--- src/rtl/fpdiv_pkg.sv ---
// fpdiv_pkg -- shared types and binary32 helpers for the fpdiv issue sequencer.
// Revision: 1.0
`default_nettype none

package fpdiv_pkg;

  localparam int FP32_W     = 32;
  localparam int FP32_EXP_W = 8;
  localparam int FP32_MAN_W = 23;

  localparam logic [FP32_W-1:0] FP32_MAG_MASK = {1'b0, {(FP32_W-1){1'b1}}};
  localparam logic [FP32_W-1:0] FP32_INF_MAG  = {1'b0, {FP32_EXP_W{1'b1}}, {FP32_MAN_W{1'b0}}};

  typedef enum logic [1:0] {
    IDLE  = 2'd0,
    START = 2'd1,
    WAIT  = 2'd2
  } state_t;

  function automatic logic fp32_is_zero(input logic [FP32_W-1:0] x);
    return (x & FP32_MAG_MASK) == '0;
  endfunction

  // Any magnitude above +inf has an all-ones exponent and a non-zero mantissa.
  function automatic logic fp32_is_nan(input logic [FP32_W-1:0] x);
    return (x & FP32_MAG_MASK) > FP32_INF_MAG;
  endfunction

endpackage

`default_nettype wire

--- src/rtl/fpdiv_issue_fifo.sv ---
// fpdiv_issue_fifo -- registered synchronous request FIFO with wrap-bit pointers.
// Revision: 1.0
`default_nettype none

module fpdiv_issue_fifo #(
  parameter int DEPTH = 4,
  parameter int WIDTH = 66
) (
  input  logic             clk,
  input  logic             reset,
  input  logic             push,
  input  logic [WIDTH-1:0] push_data,
  input  logic             pop,
  output logic [WIDTH-1:0] pop_data,
  output logic             full,
  output logic             empty
);

  localparam int AW = $clog2(DEPTH);

  logic [AW:0]      wr_ptr;
  logic [AW:0]      rd_ptr;
  logic [WIDTH-1:0] mem [DEPTH];
  logic             do_push;
  logic             do_pop;

  assign do_push  = push && !full;
  assign do_pop   = pop && !empty;
  assign empty    = (wr_ptr == rd_ptr);
  assign full     = (wr_ptr[AW] != rd_ptr[AW]) && (wr_ptr[AW-1:0] == rd_ptr[AW-1:0]);
  assign pop_data = mem[rd_ptr[AW-1:0]];

  always_ff @(posedge clk) begin
    if (!reset) begin
      wr_ptr <= '0;
      rd_ptr <= '0;
    end else begin
      if (do_push) wr_ptr <= wr_ptr + (AW+1)'(1);
      if (do_pop)  rd_ptr <= rd_ptr + (AW+1)'(1);
    end
  end

  always_ff @(posedge clk) begin
    if (do_push && reset) mem[wr_ptr[AW-1:0]] <= push_data;
  end

endmodule

`default_nettype wire

--- src/rtl/fpdiv_issue.sv ---
// fpdiv_issue -- request FIFO + one-at-a-time issue sequencer for the fpdiv core.
// Optional: FPDIV_ISSUE_ZERO_BYPASS_EN answers +-0 / finite-or-inf divisions locally. Revision: 1.0
`default_nettype none

module fpdiv_issue
  import fpdiv_pkg::*;
#(
  parameter int DEPTH = 4,
  parameter int CNT_W = 16
) (
  input  logic             clk,
  input  logic             reset,
  input  logic             req_valid,
  output logic             req_ready,
  input  logic [31:0]      req_n,
  input  logic [31:0]      req_d,
  input  logic [1:0]       req_rm,
  output logic             rsp_valid,
  input  logic             rsp_ready,
  output logic [31:0]      rsp_q,
  output logic             div_start,
  output logic [31:0]      div_n,
  output logic [31:0]      div_d,
  output logic [1:0]       div_rm,
  input  logic             div_done,
  input  logic [31:0]      div_q,
  output logic             busy,
  output logic [CNT_W-1:0] done_cnt
);

  localparam int ENTRY_W = 2*FP32_W + 2;

  state_t               state;
  logic                 ready_en;
  logic                 fifo_full;
  logic                 fifo_empty;
  logic [ENTRY_W-1:0]   head;
  logic [FP32_W-1:0]    head_n;
  logic [FP32_W-1:0]    head_d;
  logic [1:0]           head_rm;
  logic                 slot_free;
  logic                 pop_go;
  logic                 bypass_hit;
  logic                 load_core;
  logic                 load_any;
  logic [FP32_W-1:0]    load_val;

  fpdiv_issue_fifo #(
    .DEPTH (DEPTH),
    .WIDTH (ENTRY_W)
  ) u_fifo (
    .clk       (clk),
    .reset     (reset),
    .push      (req_valid && req_ready),
    .push_data ({req_n, req_d, req_rm}),
    .pop       (pop_go),
    .pop_data  (head),
    .full      (fifo_full),
    .empty     (fifo_empty)
  );

  assign head_n  = head[ENTRY_W-1 -: FP32_W];
  assign head_d  = head[FP32_W+1 -: FP32_W];
  assign head_rm = head[1:0];

  // ready_en keeps req_ready low through reset and for as long as reset is held.
  assign req_ready = ready_en && !fifo_full;
  assign busy      = (state != IDLE) || !fifo_empty;
  assign slot_free = !rsp_valid || rsp_ready;
  assign pop_go    = (state == IDLE) && !fifo_empty && slot_free;

`ifdef FPDIV_ISSUE_ZERO_BYPASS_EN
  assign bypass_hit = fp32_is_zero(head_n) && !fp32_is_zero(head_d) && !fp32_is_nan(head_d);
`else
  assign bypass_hit = 1'b0;
`endif

  assign load_core = (state == WAIT) && div_done;
  assign load_any  = load_core || (pop_go && bypass_hit);
  assign load_val  = load_core ? div_q : {head_n[FP32_W-1] ^ head_d[FP32_W-1], {(FP32_W-1){1'b0}}};

  always_ff @(posedge clk) begin
    if (!reset) begin
      state     <= IDLE;
      ready_en  <= 1'b0;
      div_start <= 1'b0;
      div_n     <= '0;
      div_d     <= '0;
      div_rm    <= '0;
      rsp_valid <= 1'b0;
      rsp_q     <= '0;
      done_cnt  <= '0;
    end else begin
      ready_en  <= 1'b1;
      div_start <= 1'b0;
      case (state)
        IDLE: begin
          if (pop_go && !bypass_hit) begin
            div_n     <= head_n;
            div_d     <= head_d;
            div_rm    <= head_rm;
            div_start <= 1'b1;
            state     <= START;
          end
        end
        START:   state <= WAIT;
        WAIT:    if (div_done) state <= IDLE;
        default: state <= IDLE;
      endcase

      // A new result may overwrite a response being accepted this same cycle.
      if (load_any) begin
        rsp_q     <= load_val;
        rsp_valid <= 1'b1;
        done_cnt  <= done_cnt + CNT_W'(1);
      end else if (rsp_valid && rsp_ready) begin
        rsp_valid <= 1'b0;
      end
    end
  end

endmodule

`default_nettype wire
--- config.mk ---
export PLATFORM = ihp-sg13g2
export DESIGN_NAME = fpdiv_issue
export DESIGN_NICKNAME = d
export VERILOG_FILES = /design/src/rtl/fpdiv_pkg.sv /design/src/rtl/fpdiv_issue_fifo.sv /design/src/rtl/fpdiv_issue.sv
export SDC_FILE = /design/constraint.sdc
export NUM_CORES = 1
export LEC_CHECK = 0
export ABC_AREA = 0
export BUFFER_PORTS_ARGS = -buffer_cell sg13g2_buf_2
export CAP_MARGIN = 15
export CORE_MARGIN = 22
export CORE_UTILIZATION = 52
export DETAILED_ROUTE_END_ITERATION = 16
export PLACE_DENSITY_LB_ADDON = 0.08
export SLEW_MARGIN = 25
export SYNTH_ARGS = -nofsm -noshare
export SYNTH_HDL_FRONTEND = slang
export SYNTH_HIERARCHICAL = 1
export SYNTH_SLANG_ARGS = --single-unit
--- constraint.sdc ---
create_clock -name clk -period 1.55 [get_ports clk]
set_input_delay 0.155 -clock clk [delete_from_list [all_inputs] [get_ports clk]]
set_output_delay 0.155 -clock clk [all_outputs]
set_load 0.02 [all_outputs]
--- ihp-sg13g2_excerpts/config.mk ---
# Some lines of ihp-sg13g2/config.mk
# The design's config.mk overrides what is set with ?=.
export DONT_USE_CELLS += \
sg13g2_lgcp_1 \
sg13g2_sighold \
sg13g2_slgcp_1 \
sg13g2_dfrbp_2
export IO_PLACER_V ?= Metal2
export IO_PLACER_H ?= Metal3
export MIN_ROUTING_LAYER    ?= Metal2
export MAX_ROUTING_LAYER    ?= Metal5
--- ihp-sg13g2_excerpts/tech.lef ---
# Some lines of ihp-sg13g2/lef/sg13g2_tech.lef
LAYER Metal2
  TYPE ROUTING ;
  DIRECTION VERTICAL ;
  PITCH 0.48 ;
  WIDTH 0.20 ;
END Metal2
LAYER Metal3
  TYPE ROUTING ;
  DIRECTION HORIZONTAL ;
  PITCH 0.42 ;
  WIDTH 0.20 ;
END Metal3
LAYER Metal4
  TYPE ROUTING ;
  DIRECTION VERTICAL ;
  PITCH 0.48 ;
  WIDTH 0.20 ;
END Metal4
LAYER Metal5
  TYPE ROUTING ;
  DIRECTION HORIZONTAL ;
  PITCH 0.42 ;
  WIDTH 0.20 ;
END Metal5
# Some lines of ihp-sg13g2/lef/sg13g2_stdcell.lef
SITE CoreSite
  CLASS CORE ;
  SIZE 0.48 BY 3.78 ;
END CoreSite
--- ihp-sg13g2_excerpts/setRC.tcl ---
# Some lines of ihp-sg13g2/setRC.tcl
# Resistance in kohm and capacitance in pF, per um of wire. Final timing uses extracted values instead.
set_layer_rc -layer Metal2 -resistance 2.53519E-03 -capacitance 1.69121E-04
set_layer_rc -layer Metal3 -resistance 1.54329E-03 -capacitance 1.82832E-04
set_layer_rc -layer Metal4 -resistance 6.31424E-04 -capacitance 1.66454E-04
set_layer_rc -layer Metal5 -resistance 6.84051E-04 -capacitance 8.57431E-05
set_wire_rc -signal -resistance 2.07259E-03 -capacitance 1.73072E-04
set_wire_rc -clock -resistance 2.48603E-03 -capacitance 1.44812E-04
--- ihp-sg13g2_excerpts/cells.lib ---
/* Parts of the Liberty data used for synthesis and timing (excerpt, values as in the source).
   Cells: for some kinds of gate, the type with the most total area after synthesis (run 1). Some
   cells of the worst setup path after synthesis (run 1) are included. Delay tables are given for
   some arcs of that path, cut to the rows and columns near its slews and loads. Of an arc's
   conditions, only those that set its delay on the path are kept. Other cells, attributes and
   tables are omitted. */
/* ihp-sg13g2/lib/sg13g2_stdcell_typ_1p20V_25C.lib */
library (sg13g2_stdcell_typ_1p20V_25C) {
  delay_model : table_lookup;
  capacitive_load_unit (1,pf);
  leakage_power_unit : "1pW";
  time_unit : "1ns";
  voltage_unit : "1V";
  input_threshold_pct_fall : 50;
  input_threshold_pct_rise : 50;
  nom_temperature : 25;
  nom_voltage : 1.2;
  output_threshold_pct_fall : 50;
  output_threshold_pct_rise : 50;
  slew_lower_threshold_pct_fall : 20;
  slew_lower_threshold_pct_rise : 20;
  slew_upper_threshold_pct_fall : 80;
  slew_upper_threshold_pct_rise : 80;
  operating_conditions (sg13g2_stdcell_typ_1p20V_25C) {
    process : 1;
    temperature : 25;
    voltage : 1.2;
  }
  lu_table_template (TIMING_DELAY_7x7ds1) {
    variable_1 : input_net_transition;
    variable_2 : total_output_net_capacitance;
  }
  cell (sg13g2_a21oi_1) {
    area : 9.072;
    cell_leakage_power : 114.477;
    pin (Y) {
      direction : "output";
      function : "!((A1*A2)+B1)";
    }
    pin (A1) {
      direction : "input";
      capacitance : 0.00301392;
      rise_capacitance : 0.00298592;
      fall_capacitance : 0.00304192;
    }
    pin (A2) {
      direction : "input";
      capacitance : 0.00304949;
      rise_capacitance : 0.00309582;
      fall_capacitance : 0.00300316;
    }
    pin (B1) {
      direction : "input";
      capacitance : 0.00287829;
      rise_capacitance : 0.0029488;
      fall_capacitance : 0.00280779;
    }
  }
  cell (sg13g2_and3_1) {
    area : 12.7008;
    pin (X) {
      direction : "output";
      function : "(A*B*C)";
      timing () {
        related_pin : "C";
        timing_sense : positive_unate;
        timing_type : combinational;
        cell_fall (TIMING_DELAY_7x7ds1) {
          index_1 ("0.0186, 0.0966, 0.174");
          index_2 ("0.001, 0.0234");
          values ( \
            "0.0691248, 0.127808", \
            "0.107598, 0.167", \
            "0.133672, 0.194448" \
          );
        }
      }
    }
    pin (A) {
      direction : "input";
      capacitance : 0.00253572;
      rise_capacitance : 0.0025286;
      fall_capacitance : 0.00254283;
    }
    pin (B) {
      direction : "input";
      capacitance : 0.00251441;
      rise_capacitance : 0.00255653;
      fall_capacitance : 0.00247229;
    }
    pin (C) {
      direction : "input";
      capacitance : 0.00252248;
      rise_capacitance : 0.00257661;
      fall_capacitance : 0.00246835;
    }
  }
  cell (sg13g2_buf_4) {
    area : 14.5152;
    pin (X) {
      direction : "output";
      function : "A";
      timing () {
        related_pin : "A";
        timing_sense : positive_unate;
        timing_type : combinational;
        cell_rise (TIMING_DELAY_7x7ds1) {
          index_1 ("0.0186, 0.0966, 0.174");
          index_2 ("0.001, 0.0936, 0.156");
          values ( \
            "0.0708627, 0.146472, 0.190494", \
            "0.112562, 0.189354, 0.233147", \
            "0.142069, 0.221334, 0.264958" \
          );
        }
      }
    }
    pin (A) {
      direction : "input";
      capacitance : 0.00370215;
      rise_capacitance : 0.0038592;
      fall_capacitance : 0.00354511;
    }
  }
  cell (sg13g2_buf_8) {
    area : 23.5872;
    cell_leakage_power : 692.69;
    pin (X) {
      direction : "output";
      function : "A";
    }
    pin (A) {
      direction : "input";
      capacitance : 0.00856578;
      rise_capacitance : 0.00870885;
      fall_capacitance : 0.00842272;
    }
  }
  cell (sg13g2_dfrbpq_1) {
    area : 48.9888;
    cell_leakage_power : 510.516;
    pin (Q) {
      direction : "output";
      function : "IQ";
    }
    pin (CLK) {
      direction : "input";
      capacitance : 0.00276968;
      rise_capacitance : 0.00296935;
      fall_capacitance : 0.00253673;
    }
    pin (D) {
      direction : "input";
      capacitance : 0.00141962;
      rise_capacitance : 0.00140953;
      fall_capacitance : 0.00142972;
    }
    pin (RESET_B) {
      direction : "input";
      capacitance : 0.00508666;
      rise_capacitance : 0.00509659;
      fall_capacitance : 0.00507838;
    }
    ff (IQ,IQN) {
      clear : "RESET_B'";
      clocked_on : "CLK";
      next_state : "D";
    }
  }
  cell (sg13g2_mux2_1) {
    area : 18.144;
    cell_leakage_power : 246.339;
    pin (X) {
      direction : "output";
      function : "(!S*A0)+(S*A1)";
      timing () {
        related_pin : "S";
        timing_sense : negative_unate;
        timing_type : combinational;
        when : "(A0 * !A1)";
        cell_fall (TIMING_DELAY_7x7ds1) {
          index_1 ("0.0186, 0.0966");
          index_2 ("0.001, 0.0234");
          values ( \
            "0.138607, 0.204684", \
            "0.171992, 0.237997" \
          );
        }
      }
    }
    pin (A0) {
      direction : "input";
      capacitance : 0.00278055;
      rise_capacitance : 0.00282301;
      fall_capacitance : 0.00273808;
    }
    pin (A1) {
      direction : "input";
      capacitance : 0.00288461;
      rise_capacitance : 0.0029269;
      fall_capacitance : 0.00284232;
    }
    pin (S) {
      direction : "input";
      capacitance : 0.00505031;
      rise_capacitance : 0.00509659;
      fall_capacitance : 0.00500403;
    }
  }
  cell (sg13g2_nand2_1) {
    area : 7.2576;
    cell_leakage_power : 81.2456;
    pin (Y) {
      direction : "output";
      function : "!(A*B)";
    }
    pin (A) {
      direction : "input";
      capacitance : 0.00288593;
      rise_capacitance : 0.00292764;
      fall_capacitance : 0.00284422;
    }
    pin (B) {
      direction : "input";
      capacitance : 0.00297812;
      rise_capacitance : 0.00309603;
      fall_capacitance : 0.0028602;
    }
  }
  cell (sg13g2_nand3_1) {
    area : 9.072;
    pin (Y) {
      direction : "output";
      function : "!(A*B*C)";
      timing () {
        related_pin : "B";
        timing_sense : negative_unate;
        timing_type : combinational;
        cell_fall (TIMING_DELAY_7x7ds1) {
          index_1 ("0.0186, 0.0966");
          index_2 ("0.001, 0.0234");
          values ( \
            "0.0533148, 0.188643", \
            "0.0793009, 0.223065" \
          );
        }
      }
    }
    pin (A) {
      direction : "input";
      capacitance : 0.00287977;
      rise_capacitance : 0.00291574;
      fall_capacitance : 0.0028438;
    }
    pin (B) {
      direction : "input";
      capacitance : 0.00300949;
      rise_capacitance : 0.00311491;
      fall_capacitance : 0.00290407;
    }
    pin (C) {
      direction : "input";
      capacitance : 0.00297917;
      rise_capacitance : 0.00310025;
      fall_capacitance : 0.00285809;
    }
  }
  cell (sg13g2_nor2b_1) {
    area : 9.072;
    pin (Y) {
      direction : "output";
      function : "!(A+!B_N)";
      timing () {
        related_pin : "A";
        timing_sense : negative_unate;
        timing_type : combinational;
        cell_rise (TIMING_DELAY_7x7ds1) {
          index_1 ("0.0186, 0.0966");
          index_2 ("0.001, 0.0234, 0.039");
          values ( \
            "0.035322, 0.168088, 0.258256", \
            "0.0582541, 0.20336, 0.293643" \
          );
        }
      }
    }
    pin (A) {
      direction : "input";
      capacitance : 0.00292348;
      rise_capacitance : 0.00299738;
      fall_capacitance : 0.00284958;
    }
    pin (B_N) {
      direction : "input";
      capacitance : 0.00226593;
      rise_capacitance : 0.00229613;
      fall_capacitance : 0.00223574;
    }
  }
}
## Word level (Yosys, flattened, before mapping)

Memory sizes are Yosys's and may differ from the RTL's. A register that Yosys moved wholly into a read port is not among the register bits.
Cells that the tools add are included.

| cells by class | value |
|---|---|
| add/subtract/negate cells | 3 |
| equal/unequal tests | 7 |
| multiplexer cells | 9 |
| reductions and logical operators | 22 |

Operators by type and width:

| cell | count |
|---|---|
| $add A16 B1 Y16 const B | 1 |
| $logic_and A1 B1 Y1 | 10 |
| $add A3 B1 Y3 const B | 2 |
| $mux W1 | 6 |
| $pmux W2 S3 | 1 |
| $reduce_and A2 Y1 | 3 |
| $logic_not A1 Y1 | 4 |
| $mux W2 | 2 |
| $ne A2 B2 Y1 const B | 2 |
| $reduce_bool A2 Y1 | 2 |
| $eq A3 B3 Y1 | 1 |
| $eq A2 B1 Y1 const B | 1 |
| $eq A2 B2 Y1 | 1 |
| $eq A2 B2 Y1 const B | 1 |
| $logic_not A2 Y1 | 1 |
| $logic_or A1 B1 Y1 | 2 |
| $ne A1 B1 Y1 | 1 |

| storage, ports and cells | value |
|---|---|
| bits in registers | 59 |
| memory bits (writable) | 264 |
| input port bits | 103 |
| output and inout bits | 118 |
| word-level logic and storage cells | 50 |
| memories kept | 1 |

Memories:

| memory | depth | bits a word | rd ports | clocked after memory_dff | write ports | line | text |
|---|---|---|---|---|---|---|---|
| u_fifo.mem | 4 | 66 | 1 | 1 | 1 | fpdiv_issue_fifo.sv:23 | `logic [WIDTH-1:0] mem [DEPTH];` |

## Depth between registers and ports, before layout

Gate-level depths: netlist (run 1).

| logic depth | value |
|---|---|
| word-level depth | 9 |
| depth in mapped cells | 12 |
| mapped depth without buffers | 8 |

## Cells and area by module

The synthesis (run 1) kept the hierarchy.

By module, submodules not included:

| module | instances | cells each | area an instance (um2) | seq. area each (um2) |
|---|---|---|---|---|
| fpdiv_issue_fifo | 1 | 698 | 21,781.9 | 13,325.0 |
| fpdiv_issue | 1 | 499 | 9,389.5 | 5,829.7 |

## Worst setup path before layout (run 1)

Ideal clock, no wire load.

| timing path | value |
|---|---|
| path type | flip-flop to flip-flop |
| start | register u_fifo.wr_ptr[1] |
| end | memory u_fifo.mem[2][25] |
| setup time | 122 ps |
| arrival | 1,535 ps |
| data required time | 1,428 ps |
| slack | -107 ps |
| cell stages (with the launch flop) | 12 |
| path buffers | 4 |
| period minus slack after synthesis | 1,657 ps |
| path through | dfrbpq_1 -> buf_8 -> xnor2_1 -> and3_1 -> buf_4 -> nor2b_1 -> and2_1 -> nand3_1 -> nor3_2 -> buf_4 -> buf_4 -> mux2_1 |

| on the way | value |
|---|---|
| longest elaborated chain between the ends | 9 |

Ends and longest elaborated chain:

| item | line | text |
|---|---|---|
| from (decl) | fpdiv_issue_fifo.sv:21 | `logic [AW:0] wr_ptr;` |
| from (signal assigned) | fpdiv_issue_fifo.sv:38 | `if (do_push) wr_ptr <= wr_ptr + (AW+1)'(1);` |
| $eq A2 B2 Y1 | fpdiv_issue_fifo.sv:30 | `assign full = (wr_ptr[AW] != rd_ptr[AW]) && (wr_ptr[AW-1:0] == rd_ptr[AW-1:0]);` |
| $logic_and A1 B1 Y1 | fpdiv_issue_fifo.sv:30 |  |
| named net fifo_full | fpdiv_issue.sv:35 | `logic fifo_full;` |
| $logic_not A1 Y1 | fpdiv_issue.sv:67 | `assign req_ready = ready_en && !fifo_full;` |
| $logic_and A1 B1 Y1 | fpdiv_issue.sv:67 |  |
| named net req_ready | fpdiv_issue.sv:14 | `output logic req_ready,` |
| $logic_and A1 B1 Y1 | fpdiv_issue.sv:54 | `.push (req_valid && req_ready),` |
| $logic_and A1 B1 Y1 | fpdiv_issue_fifo.sv:27 | `assign do_push = push && !full;` |
| $logic_and A1 B1 Y1 | fpdiv_issue_fifo.sv:44 | `if (do_push && reset) mem[wr_ptr[AW-1:0]] <= push_data;` |
| $mux W1 | fpdiv_issue_fifo.sv:44 |  |
| $mux W1 (not written as such) | fpdiv_issue_fifo.sv:44 |  |
| to (decl) | fpdiv_issue_fifo.sv:23 |  |

The timed path passes the listed nets, and every way through them passes these cells.

## Worst setup path in the final report (run 1)

| timing path | value |
|---|---|
| start | register u_fifo.rd_ptr[2] |
| end | memory u_fifo.mem[0][45] |

| on the way | value |
|---|---|
| longest elaborated chain between the ends | 9 |

Ends and longest elaborated chain:

| item | line | text |
|---|---|---|
| from (decl) | fpdiv_issue_fifo.sv:22 | `logic [AW:0] rd_ptr;` |
| from (signal assigned) | fpdiv_issue_fifo.sv:39 | `if (do_pop) rd_ptr <= rd_ptr + (AW+1)'(1);` |
| $ne A1 B1 Y1 (*) | fpdiv_issue_fifo.sv:30 |  |
| $logic_and A1 B1 Y1 (*) | fpdiv_issue_fifo.sv:30 |  |
| named net fifo_full | fpdiv_issue.sv:35 |  |
| $logic_not A1 Y1 (*) | fpdiv_issue_fifo.sv:27, fpdiv_issue.sv:67 |  |
| $logic_and A1 B1 Y1 | fpdiv_issue.sv:67 |  |
| $logic_and A1 B1 Y1 | fpdiv_issue.sv:54 |  |
| $logic_and A1 B1 Y1 (*) | fpdiv_issue_fifo.sv:27 |  |
| $logic_and A1 B1 Y1 (*) | fpdiv_issue_fifo.sv:44 |  |
| $mux W1 (*) | fpdiv_issue_fifo.sv:44 |  |
| $mux W1 (not written as such) (*) | fpdiv_issue_fifo.sv:44 |  |

The timed path passes the listed nets; every way through them passes the cells marked *.

## The excerpt's cells in the synthesized netlist (run 1)

Cells by type:

| cell | count | area of all instances (um2) |
|---|---|---|
| dfrbpq_1 | 391 | 19,154.6 |
| mux2_1 | 297 | 5,388.8 |
| nand2_1 | 143 | 1,037.8 |
| a21oi_1 | 81 | 734.8 |
| buf_8 | 16 | 377.4 |
| buf_4 | 12 | 174.2 |
| nand3_1 | 6 | 54.4 |
| and3_1 | 1 | 12.7 |
| nor2b_1 | 1 | 9.1 |
| other types (23) | 249 | 4,227.6 |
| all cells | 1,197 | 31,171.4 |

## Worst setup path after synthesis (run 1), arc by arc

Ideal clock, no wire load.

| start of the path | value |
|---|---|
| path type | flip-flop to flip-flop |
| clock arrival at the launching flip-flop | 0.0000 ns |

Arc by arc:

| cell | timing arc | edge in and out | slew at the input (ns) | load (pF) | cell delay (ns) | arrival at the output (ns) |
|---|---|---|---|---|---|---|
| dfrbpq_1 | CLK to Q | rise to fall | 0.0000 | 0.0084 | 0.1635 | 0.1635 |
| buf_8 | A to X | fall to fall | 0.0358 | 0.0311 | 0.0818 | 0.2453 |
| xnor2_1 | A to Y | fall to fall | 0.0277 | 0.0055 | 0.0947 | 0.3400 |
| and3_1 | C to X | fall to fall | 0.0538 | 0.0036 | 0.0932 | 0.4332 |
| buf_4 | A to X | fall to fall | 0.0248 | 0.0304 | 0.0858 | 0.5190 |
| nor2b_1 | A to Y | fall to rise | 0.0379 | 0.0226 | 0.1719 | 0.6909 |
| and2_1 | B to X | rise to rise | 0.2018 | 0.0152 | 0.1734 | 0.8643 |
| nand3_1 | B to Y | rise to fall | 0.0761 | 0.0077 | 0.1149 | 0.9791 |
| nor3_2 | C to Y | fall to rise | 0.0920 | 0.0092 | 0.1062 | 1.0853 |
| buf_4 | A to X | rise to rise | 0.1034 | 0.0460 | 0.1526 | 1.2379 |
| buf_4 | A to X | rise to rise | 0.0642 | 0.0510 | 0.1364 | 1.3743 |
| mux2_1 | S to X | rise to fall | 0.0676 | 0.0014 | 0.1609 | 1.5352 |

| at the end point | value |
|---|---|
| arrival | 1.5352 ns |
| data required time | 1.4284 ns |
| slack | -0.1068 ns |

==> impl_metrics.ini, run 1 <==
[die]
dieArea_sq_um = 83400
taps = 0
core.rowCount = 64
die_y_um = 289
core_area_sq_um = 59100
start_util = 0.527
pin_count = 221
dieWidth_um = 289

[timing]
drv_fanout = 0
fin_crit_ns = 1.50
hold_viol = 0
timing.final.max_slew_violations = 0
fin_setup_tns_ns = 0
min_period_over_period = 0.970
worstMarginPinSlew_ns = 0.277
max_clock_freq_ghz = 0.665
setup_viol = 0
relSlewSlack = 0.890
fin_worst_skew_ns = 0.0126
rsz0062_at_grt = true

[placed_design]
place_inst = 1865
placedInstanceArea_sq_um = 36500
gp_congestion = 0.571
dpl.hpwl_um = 42500
port_buffers = 220

[run_status]
status = completed

[synth]
synth_area_per_cell_sq_um = 26.0
synth-seq-area-share = 0.614
syn-cell-area_sq_um = 31200
ys_ff_latch = 391
ys_types = 32
syn_inst = 1197
yosys_warnings = 4

[pwr]
p_total_mw = 26.4
ir_drop_uv = 13400
leakage_nw = 1480
power_density_nw_per_um2 = 658

[cells_and_area]
nets = 2076
fin_area_sq_um = 40200
instances_no_fill = 1979
drive_above_1_share = 0.191
n_antenna_cell = 0
final_cell_mix = tiehi, dfrbpq_1, mux2_1, buf_2, nand2_1
final_common_cell = tiehi
n_fill_cell = 2595
regArea_sq_um = 19200
syn_to_final_growth_pct = 28.9
multi_input_area_sq_um = 10900

[route]
wirelength_um = 55400
wl_metal3_um = 25700
vias = 10589
wire_per_inst_um = 28.0
avgViaCountPerCell = 5.35
final_antenna_net_count = 0
drt_pass1_iterations = 4
drc_errors = 0
wl_metal2_um = 29500
metal4_wirelength_um = 186
drtIter0Drc = 298

[worst_setup_path]
crit_type = reg2reg
crit_path_end_kind = flip-flop
required_ns = 1.77
cp_top_family = simple AND/OR/NAND/NOR gates
crit_fanout = 8
cp_slowest_cell = dfrbpq_2
path_cells = xor2_1, and3_1, nor2b_2, and2_2, nand2_2, nor4_2, buf_2, buf_8, buf_16, mux2_1
worstPathBufferInverterCount = 3
crit_arrival_ns = 1.72
crit_path_start_kind = flip-flop
crit_path_max_incr_delay_ns = 0.20

[hold_path]
hold_path.class = in2reg

[global_routing]
overflow = 0
grt_max_degree = 9
grt_pass1_vias = 11786
antenna_found_initial = 0
grt_usage = 0.0847
grt_pass1_wl_um = 84300

[clock_network]
cts_tree = done
path_clk_slew_ns = 0.03
htreeDepth = 3
root_buffer = buf_8
cts_buffers = 58
cts.sinks = 391
clock_path_buffers = 3
worstSkewPairLatency_ns = 0.34

[run]
cap_violations = 0
==> per-layer routing <==
metal,GRT usage,vias up,part of all wire
Metal1,-,5817,-
Metal2,0.201,4720,0.53
Metal3,0.143,52,0.46
Metal4,0,0,0.0034
Metal5,0,-,0
==> metrics by stage <==
step | utilization | hold slack (ns) | worst slack, ns
after floorplan | - | 0.187 | 0.00485
after global placement | 0.617 | 0.286 | 0.0564
after detailed placement | 0.618 | 0.289 | 0.0141
after CTS | 0.665 | 0.000527 | 0.00784
after global routing | 0.680 | -0.00257 | -0.0640
final | 0.680 | 0.0395 | 0.0459
==> cell usage after synthesis <==
master	n	area (sq um)
dfrbpq_1	391	19200
mux2_1	297	5390
nand2_1	143	1040
a21oi_1	81	735
mux4_1	66	2510
and2_1	35	318
buf_1	35	254
buf_2	21	191
nor2_1	17	123
buf_8	16	377
buf_4	12	174
inv_1	12	65.3
xnor2_1	12	174
o21ai_1	10	90.7
or3_1	7	88.9
nand3_1	6	54.4
nor3_1	5	45.4
nor4_1	5	54.4
nand4_1	4	43.5
or3_2	4	58.1
nand2b_1	3	27.2
xor2_1	3	43.5
nor4_2	2	43.5
tiehi	2	14.5
a21o_1	1	12.7
and3_1	1	12.7
and4_1	1	14.5
inv_2	1	7.26
nand3b_1	1	12.7
nor2b_1	1	9.07
nor3_2	1	16.3
or4_1	1	14.5
==> worst paths after layout <==
kind	startpoint	slack (ns)	cells past startpoint	end
max	u_fifo/rd_ptr[2]	0.05	10	u_fifo/mem[0][45]
min	req_d[21]	0.04	2	u_fifo/mem[0][23]
max reg2reg	u_fifo/rd_ptr[2]	0.05	10	u_fifo/mem[0][45]
min reg2reg	div_d[20]	0.29	2	div_d[20]
==> layout make-up <==
class	count	area share
sequential	391	0.477
clock inverter	1	0.000136
multi-input combinational	707	0.272
inverter	13	0.00181
tie	391	0.0706
timing repair buffer	411	0.109
clock buffer	65	0.0685
==> flip-flops by register name, summed over array words and instances, names as in the netlist, named ones only <==
signal and flops:
state 2, div_rm 2, u_fifo/rd_ptr 3, div_start 1, div_d 32, ready_en 1, u_fifo/mem 264, u_fifo/wr_ptr 3
done_cnt 16, rsp_valid 1, rsp_q 32, div_n 32
==> cells by family after synthesis <==
| family | after synthesis | share of synthesized area |
|---|---|---|
| flops | 391 | 0.614 |
| mux | 363 | 0.254 |
| simple gates | 237 | 0.0633 |
| buf+inv | 97 | 0.0343 |
| compound gates | 92 | 0.0269 |
| xor+xnor | 15 | 0.00698 |
| other cells | 2 | 0.000466 |
==> power breakdown <==
group,internal [mW],total (mW),switching [mW]
Clock,5.64,8.54,2.90
Sequential,15.3,15.7,0.411
Combinational,1.28,2.22,0.940
Total,22.2,26.4,4.25
==> what timing repair did <==
item                                    in CTS  in global routing
setup buffers                                0                 30
hold endpoints to repair                     4                 28
resized for setup                            0                 53
endpoints found under the setup margin       0                276
hold buffers                                 2                 17
(Power assumes the default switching activity.)
==> run 2: changes to the inputs <==
--- a/config.mk
+++ b/config.mk
@@ -6,7 +6,7 @@
 export NUM_CORES = 1
 export LEC_CHECK = 0
 export ABC_AREA = 0
-export BUFFER_PORTS_ARGS = -buffer_cell sg13g2_buf_2
+export BUFFER_PORTS_ARGS = -buffer_cell sg13g2_buf_1
 export CAP_MARGIN = 15
 export CORE_MARGIN = 22
 export CORE_UTILIZATION = 52
==> run 2 against run 1 <==
Effect of this change: worst hold slack improved by 0.0066 ns; combinational power shrank 4%; sequential power hardly changed; clock-buffer cell count did not move; via count is 0.48% lower; clock skew down 0.00082 ns; register-to-register slack better by 0.02 ns; power is 0.40% lower; first-iteration DRC count rose by 24%; core utilization fell by 1.3 points; clock power is essentially flat; sequential cell count unchanged.
==> impl_metrics.ini, run 2 (synthesis gave the netlist of run 1 again) <==
[pwr]
p_clk_frac = 0.324
power_density_nw_per_um2 = 668
leakage_nw = 1510
switchingPower_mw = 4.24
switching_share = 0.161
pwr-share-comb = 0.081
p_total_mw = 26.3
power.internal_mw = 22.1
ir_drop_uv = 9730
pwr-share-seq = 0.595

[global_routing]
use_metal2 = 0.201
overflow = 0
grtUsagemetal3 = 0.146
groute.layer.metal4.usage = 0.000616
grt_pass1_wl_um = 84000
antenna_found_initial = 1
grt_usage = 0.0856
grt_pass1_vias = 11573
grt_max_degree = 9
busiest_layer = Metal2

[clock_network]
clock_path_buffers = 3
cts_tree = done
cts_buffers = 58
root_buffer = buf_8
worstSkewPairLatency_ns = 0.34
cts.sinks = 391
htreeDepth = 3
ctsHoldBuffers = 0
path_clk_slew_ns = 0.03

[worst_setup_path]
crit_fanout = 8
crit_path_start_kind = flip-flop
rr_startpoint = u_fifo/rd_ptr[2]
crit_type = reg2reg
reg2reg_slack_ns = 0.06
worstPathBufferInverterCount = 2
cp.depth = 9
cp_slowest_cell = or3_2
cp_top_family = simple AND/OR/NAND/NOR gates
required_ns = 1.76
crit_path_max_incr_delay_ns = 0.28
crit_arrival_ns = 1.70
startpoint = u_fifo/rd_ptr[2]
path_cells = xor2_1, and3_1, nor2b_2, and2_2, nand3_1, or3_2, buf_2, buf_4, mux2_1
timing.rr.end = u_fifo/mem[3][5]
crit_path_end_kind = flip-flop
cp-endpoint = u_fifo/mem[3][5]
rr_worst_depth = 9

[route]
drt_pass1_iterations = 4
avgViaCountPerCell = 5.42
drtIter0Drc = 369
wirelength_um = 55300
drc_errors = 0
vias = 10538
wire_per_inst_um = 28.4
final_antenna_net_count = 0

[timing]
worstMarginPinSlew_ns = 0.277
fin_crit_ns = 1.49
rsz0062_at_grt = true
hold_viol = 0
drv_fanout = 0
timing.final.max_slew_violations = 0
relSlewSlack = 0.889
fin_worst_skew_ns = 0.0118
setup_ws_ns = 0.0613
setup_viol = 0
min_period_over_period = 0.960
max_clock_freq_ghz = 0.672

[cells_and_area]
fin_util = 0.667
syn_to_final_growth_pct = 26.4
drive_above_1_share = 0.0828
final_cell_mix = tiehi, dfrbpq_1, buf_1, mux2_1, nand2_1
fin_area_sq_um = 39400
regArea_sq_um = 19200
n_antenna_cell = 0
multi_input_area_sq_um = 11000
n_fill_cell = 2627
nets = 2041
largest_reg_flops = 264
final_common_cell = tiehi

[placed_design]
gp_congestion = 0.569
dp_worst_setup_slack_ns = 0.0243
placedInstanceArea_sq_um = 36100
dpl.hpwl_um = 42100
port_buffers = 220

[die]
dieWidth_um = 289
start_util = 0.527
core.rowCount = 64
pin_count = 221
dieArea_sq_um = 83400
taps = 0
core_area_sq_um = 59100
die_y_um = 289

[hold_path]
hold_path.class = in2reg

[run_status]
status = completed

[run]
cap_violations = 0
## run 2: worst min-delay path by stage
| stage | startpoint | endpoint | slack, ns | depth (start not counted) |
|---|---|---|---|---|
| after global placement | div_n[30] | div_n[30] | 0.28 | 2 |
| final | req_n[15] | u_fifo/mem[2][49] | 0.05 | 2 |
| after detailed placement | div_d[25] | div_d[25] | 0.29 | 2 |
| after CTS | req_n[15] | u_fifo/mem[2][49] | 0.007 | 2 |
| after floorplan | reset | ready_en | 0.19 | 0 |
| after global routing | req_n[15] | u_fifo/mem[2][49] | 0.005 | 2 |
## run 2: power by group through the flow
stage,registers (mW),logic (mW),clock network [mW]
6_report,15.7,2.14,8.53
5_1_grt,15.8,2.35,8.96
4_1_cts,15.7,2.14,8.64
3_5_place_dp,15.8,2.12,0
3_3_place_gp,15.8,2.10,0
2_1_floorplan,15.8,1.44,0
## run 2: metrics by stage
step / instances / hold slack [ns] / setup TNS [ns]
floorplan: 1586 / 0.187 / 0
global placement: 1858 / 0.282 / 0
detailed placement: 1858 / 0.287 / 0
CTS: 1924 / 0.00713 / 0
global route: 1944 / 0.00484 / -0.670
finish: 1944 / 0.0461 / 0
## run 2: layout make-up
| type | instances | area share |
|---|---|---|
| inverter | 13 | 0.00189 |
| sequential | 391 | 0.486 |
| clock buffer | 65 | 0.0698 |
| timing repair buffer | 376 | 0.0919 |
| clock inverter | 1 | 0.000138 |
| multi-input combinational | 707 | 0.278 |
| tie | 391 | 0.0720 |
## run 2: timing repair
| item | CTS | global route |
|---|---|---|
| setup endpoints to repair | 0 | 250 |
| setup buffers | 0 | 20 |
| resized for setup | 0 | 50 |
## run 2: worst reg2reg max path: cells and delay by family (launching register included)
family	cells	stage delay, ns
DFF	1	0.19
muxes	1	0.14
xor gates and xnor gates	1	0.11
buffers and inverters	2	0.22
and+or+nand+nor	5	0.70
## run 2: per-layer routing
layer / up-vias / part of all wire / wire length [um]
Metal1: 5742 / - / -
Metal2: 4733 / 0.52 / 28500
Metal3: 61 / 0.47 / 26200
Metal4: 2 / 0.0095 / 526
Metal5: - / 0.00013 / 7
==> run 3: changes to the inputs <==
--- a/config.mk
+++ b/config.mk
@@ -6,12 +6,14 @@
 export NUM_CORES = 1
 export LEC_CHECK = 0
 export ABC_AREA = 0
+export ABC_CLOCK_PERIOD_IN_PS = 1550
 export BUFFER_PORTS_ARGS = -buffer_cell sg13g2_buf_1
 export CAP_MARGIN = 15
 export CORE_MARGIN = 22
 export CORE_UTILIZATION = 52
 export DETAILED_ROUTE_END_ITERATION = 16
 export PLACE_DENSITY_LB_ADDON = 0.08
+export SETUP_SLACK_MARGIN = 0.5
 export SLEW_MARGIN = 25
 export SYNTH_ARGS = -nofsm -noshare
 export SYNTH_HDL_FRONTEND = slang
==> run 3 against run 2 <==
Effect of this change: the run now ends with setup timing unresolved; clock-buffer cell count unchanged; worst hold slack gained 0.0064 ns; clock power is essentially flat; largest power group unchanged; worst setup slack worse by 0.065 ns; maximum frequency is 4.2% lower; combinational power increased by 45%; cell count grew 4.5%; wire length is 7.2% higher; core utilization grew 7.4 points; die area unchanged; first-iteration DRC count rose by 1.6%.
==> impl_metrics.ini, run 3 (synthesis gave the netlist of run 1 again) <==
[timing]
drv_fanout = 0
rsz0062_at_grt = true
fin_crit_ns = 1.55
fin_setup_tns_ns = -0.00392
relSlewSlack = 0.868
fin_worst_skew_ns = 0.0132
timing.hold.ws_ns = 0.0526
setup_ws_ns = -0.00392
timing.final.max_slew_violations = 0
hold_viol = 0
min_period_over_period = 1.00
setup_viol = 1
max_clock_freq_ghz = 0.644
worstMarginPinSlew_ns = 0.331

[die]
core.rowCount = 64
dieWidth_um = 289
die_y_um = 289
taps = 0
start_util = 0.527
dieArea_sq_um = 83400
core_area_sq_um = 59100
pin_count = 221

[route]
avgViaCountPerCell = 5.41
wire_per_inst_um = 29.2
wirelength_um = 59300
final_antenna_net_count = 0
drt_pass1_iterations = 4
vias = 10983
drc_errors = 0
drtIter0Drc = 375

[clock_network]
clock_path_buffers = 3
worstSkewPairLatency_ns = 0.33
htreeDepth = 3
root_buffer = buf_8
cts_buffers = 58
ctsHoldBuffers = 0
cts_tree = done
path_clk_slew_ns = 0.03
cts.sinks = 391

[worst_setup_path]
rr_startpoint = u_fifo/wr_ptr[0]
crit_type = reg2reg
rr_worst_depth = 15
reg2reg_slack_ns = -0.004
timing.rr.end = u_fifo/wr_ptr[2]
cp_slowest_cell = dfrbpq_2
crit_arrival_ns = 1.75
crit_fanout = 3
crit_path_start_kind = flip-flop
required_ns = 1.74
crit_top_cell = buf_1
crit_path_end_kind = flip-flop
path_cells = xor2_1, buf_1, buf_1, buf_1, buf_1, buf_1, buf_1, buf_1, buf_1, buf_1, buf_1, buf_2, nor4_2, a21oi_2, a21oi_1
crit_path_max_incr_delay_ns = 0.19

[hold_path]
hold_end = u_fifo/mem[0][44]
hold_path.class = in2reg
worstHoldStart = req_n[10]
min_path_cells = 2

[placed_design]
dp_worst_setup_slack_ns = -0.0287
port_buffers = 220
place_inst = 1859
dpl.hpwl_um = 42200
gp_congestion = 0.564

[cells_and_area]
n_antenna_cell = 0
largest_reg_flops = 264
final_common_cell = tiehi
final_cell_mix = tiehi, dfrbpq_1, buf_1, mux2_1, buf_16
syn_to_final_growth_pct = 40.5
drive_above_1_share = 0.211
fin_util = 0.741
nets = 2128
instances_no_fill = 2031

[global_routing]
antenna_found_initial = 1
grt_pass1_vias = 12078
overflow = 0
grt_max_degree = 9
grt_pass1_wl_um = 88300
grt_usage = 0.0895

[run_status]
violations = setup timing
status = finished with violations

[pwr]
leakage_nw = 1370
ir_drop_uv = 12900
power_density_nw_per_um2 = 625

[run]
cap_violations = 0
[run 3: worst max-delay path, delay by kind of cell (launching register included)]
family | cells | cell delay, ns
AO/OA/AOI/OAI | 2 | 0.15
XOR/XNOR | 1 | 0.12
flip-flops | 1 | 0.19
AND/OR/NAND/NOR | 1 | 0.16
buffers and inverters | 11 | 0.79
[run 3: per-stage QoR]
step | total power [mW] | area, sq um
2_1_floorplan | 17.4 | 34700
3_3_place_gp | 17.9 | 36300
3_5_place_dp | 18.0 | 36300
4_1_cts | 27.1 | 42000
5_1_grt | 28.1 | 43800
6_report | 27.4 | 43800
[run 3: layout make-up]
cell class              instances  area, sq um
multi-input cells             707        11800
inverters                      13          116
clock inverters                 1         5.44
flip-flops and latches        391        19200
tie cells                     391         2840
clock buffers                  65         2750
fillers                      2237        15300
repair buffers                463         7100
[run 3: worst max-delay path by stage]
stage | start | end | slack, ns
finish | u_fifo/wr_ptr[0] | u_fifo/wr_ptr[2] | -0.004
floorplan | u_fifo/wr_ptr[1] | u_fifo/mem[2][25] | 0.03
detailed placement | u_fifo/wr_ptr[2] | u_fifo/mem[3][36] | -0.03
CTS | u_fifo/wr_ptr[2] | u_fifo/mem[3][52] | 0.11
global route | u_fifo/wr_ptr[0] | u_fifo/rd_ptr[2] | -0.11
global placement | u_fifo/wr_ptr[0] | div_n[28] | 0.05
[run 3: timing repair]
action / CTS / global route
endpoints found under the setup margin: 379 / 385
gates resized for setup: 266 / 164
gates cloned: 0 / 0
setup buffers: 57 / 49
pin swaps: 38 / 51
[run 3: where the power goes]
| group | total [mW] | switching [mW] | internal, mW |
|---|---|---|---|
| logic | 3.11 | 1.24 | 1.87 |
| registers | 15.7 | 0.427 | 15.3 |
| clock network | 8.54 | 2.90 | 5.64 |
| total | 27.4 | 4.57 | 22.8 |
[run 3: per-layer routing]
metal	vias to the layer above	track usage	wire length (um)
Metal1	5929	-	-
Metal2	4960	0.210	31100
Metal3	92	0.154	27400
Metal4	2	0	791
Metal5	-	0	14
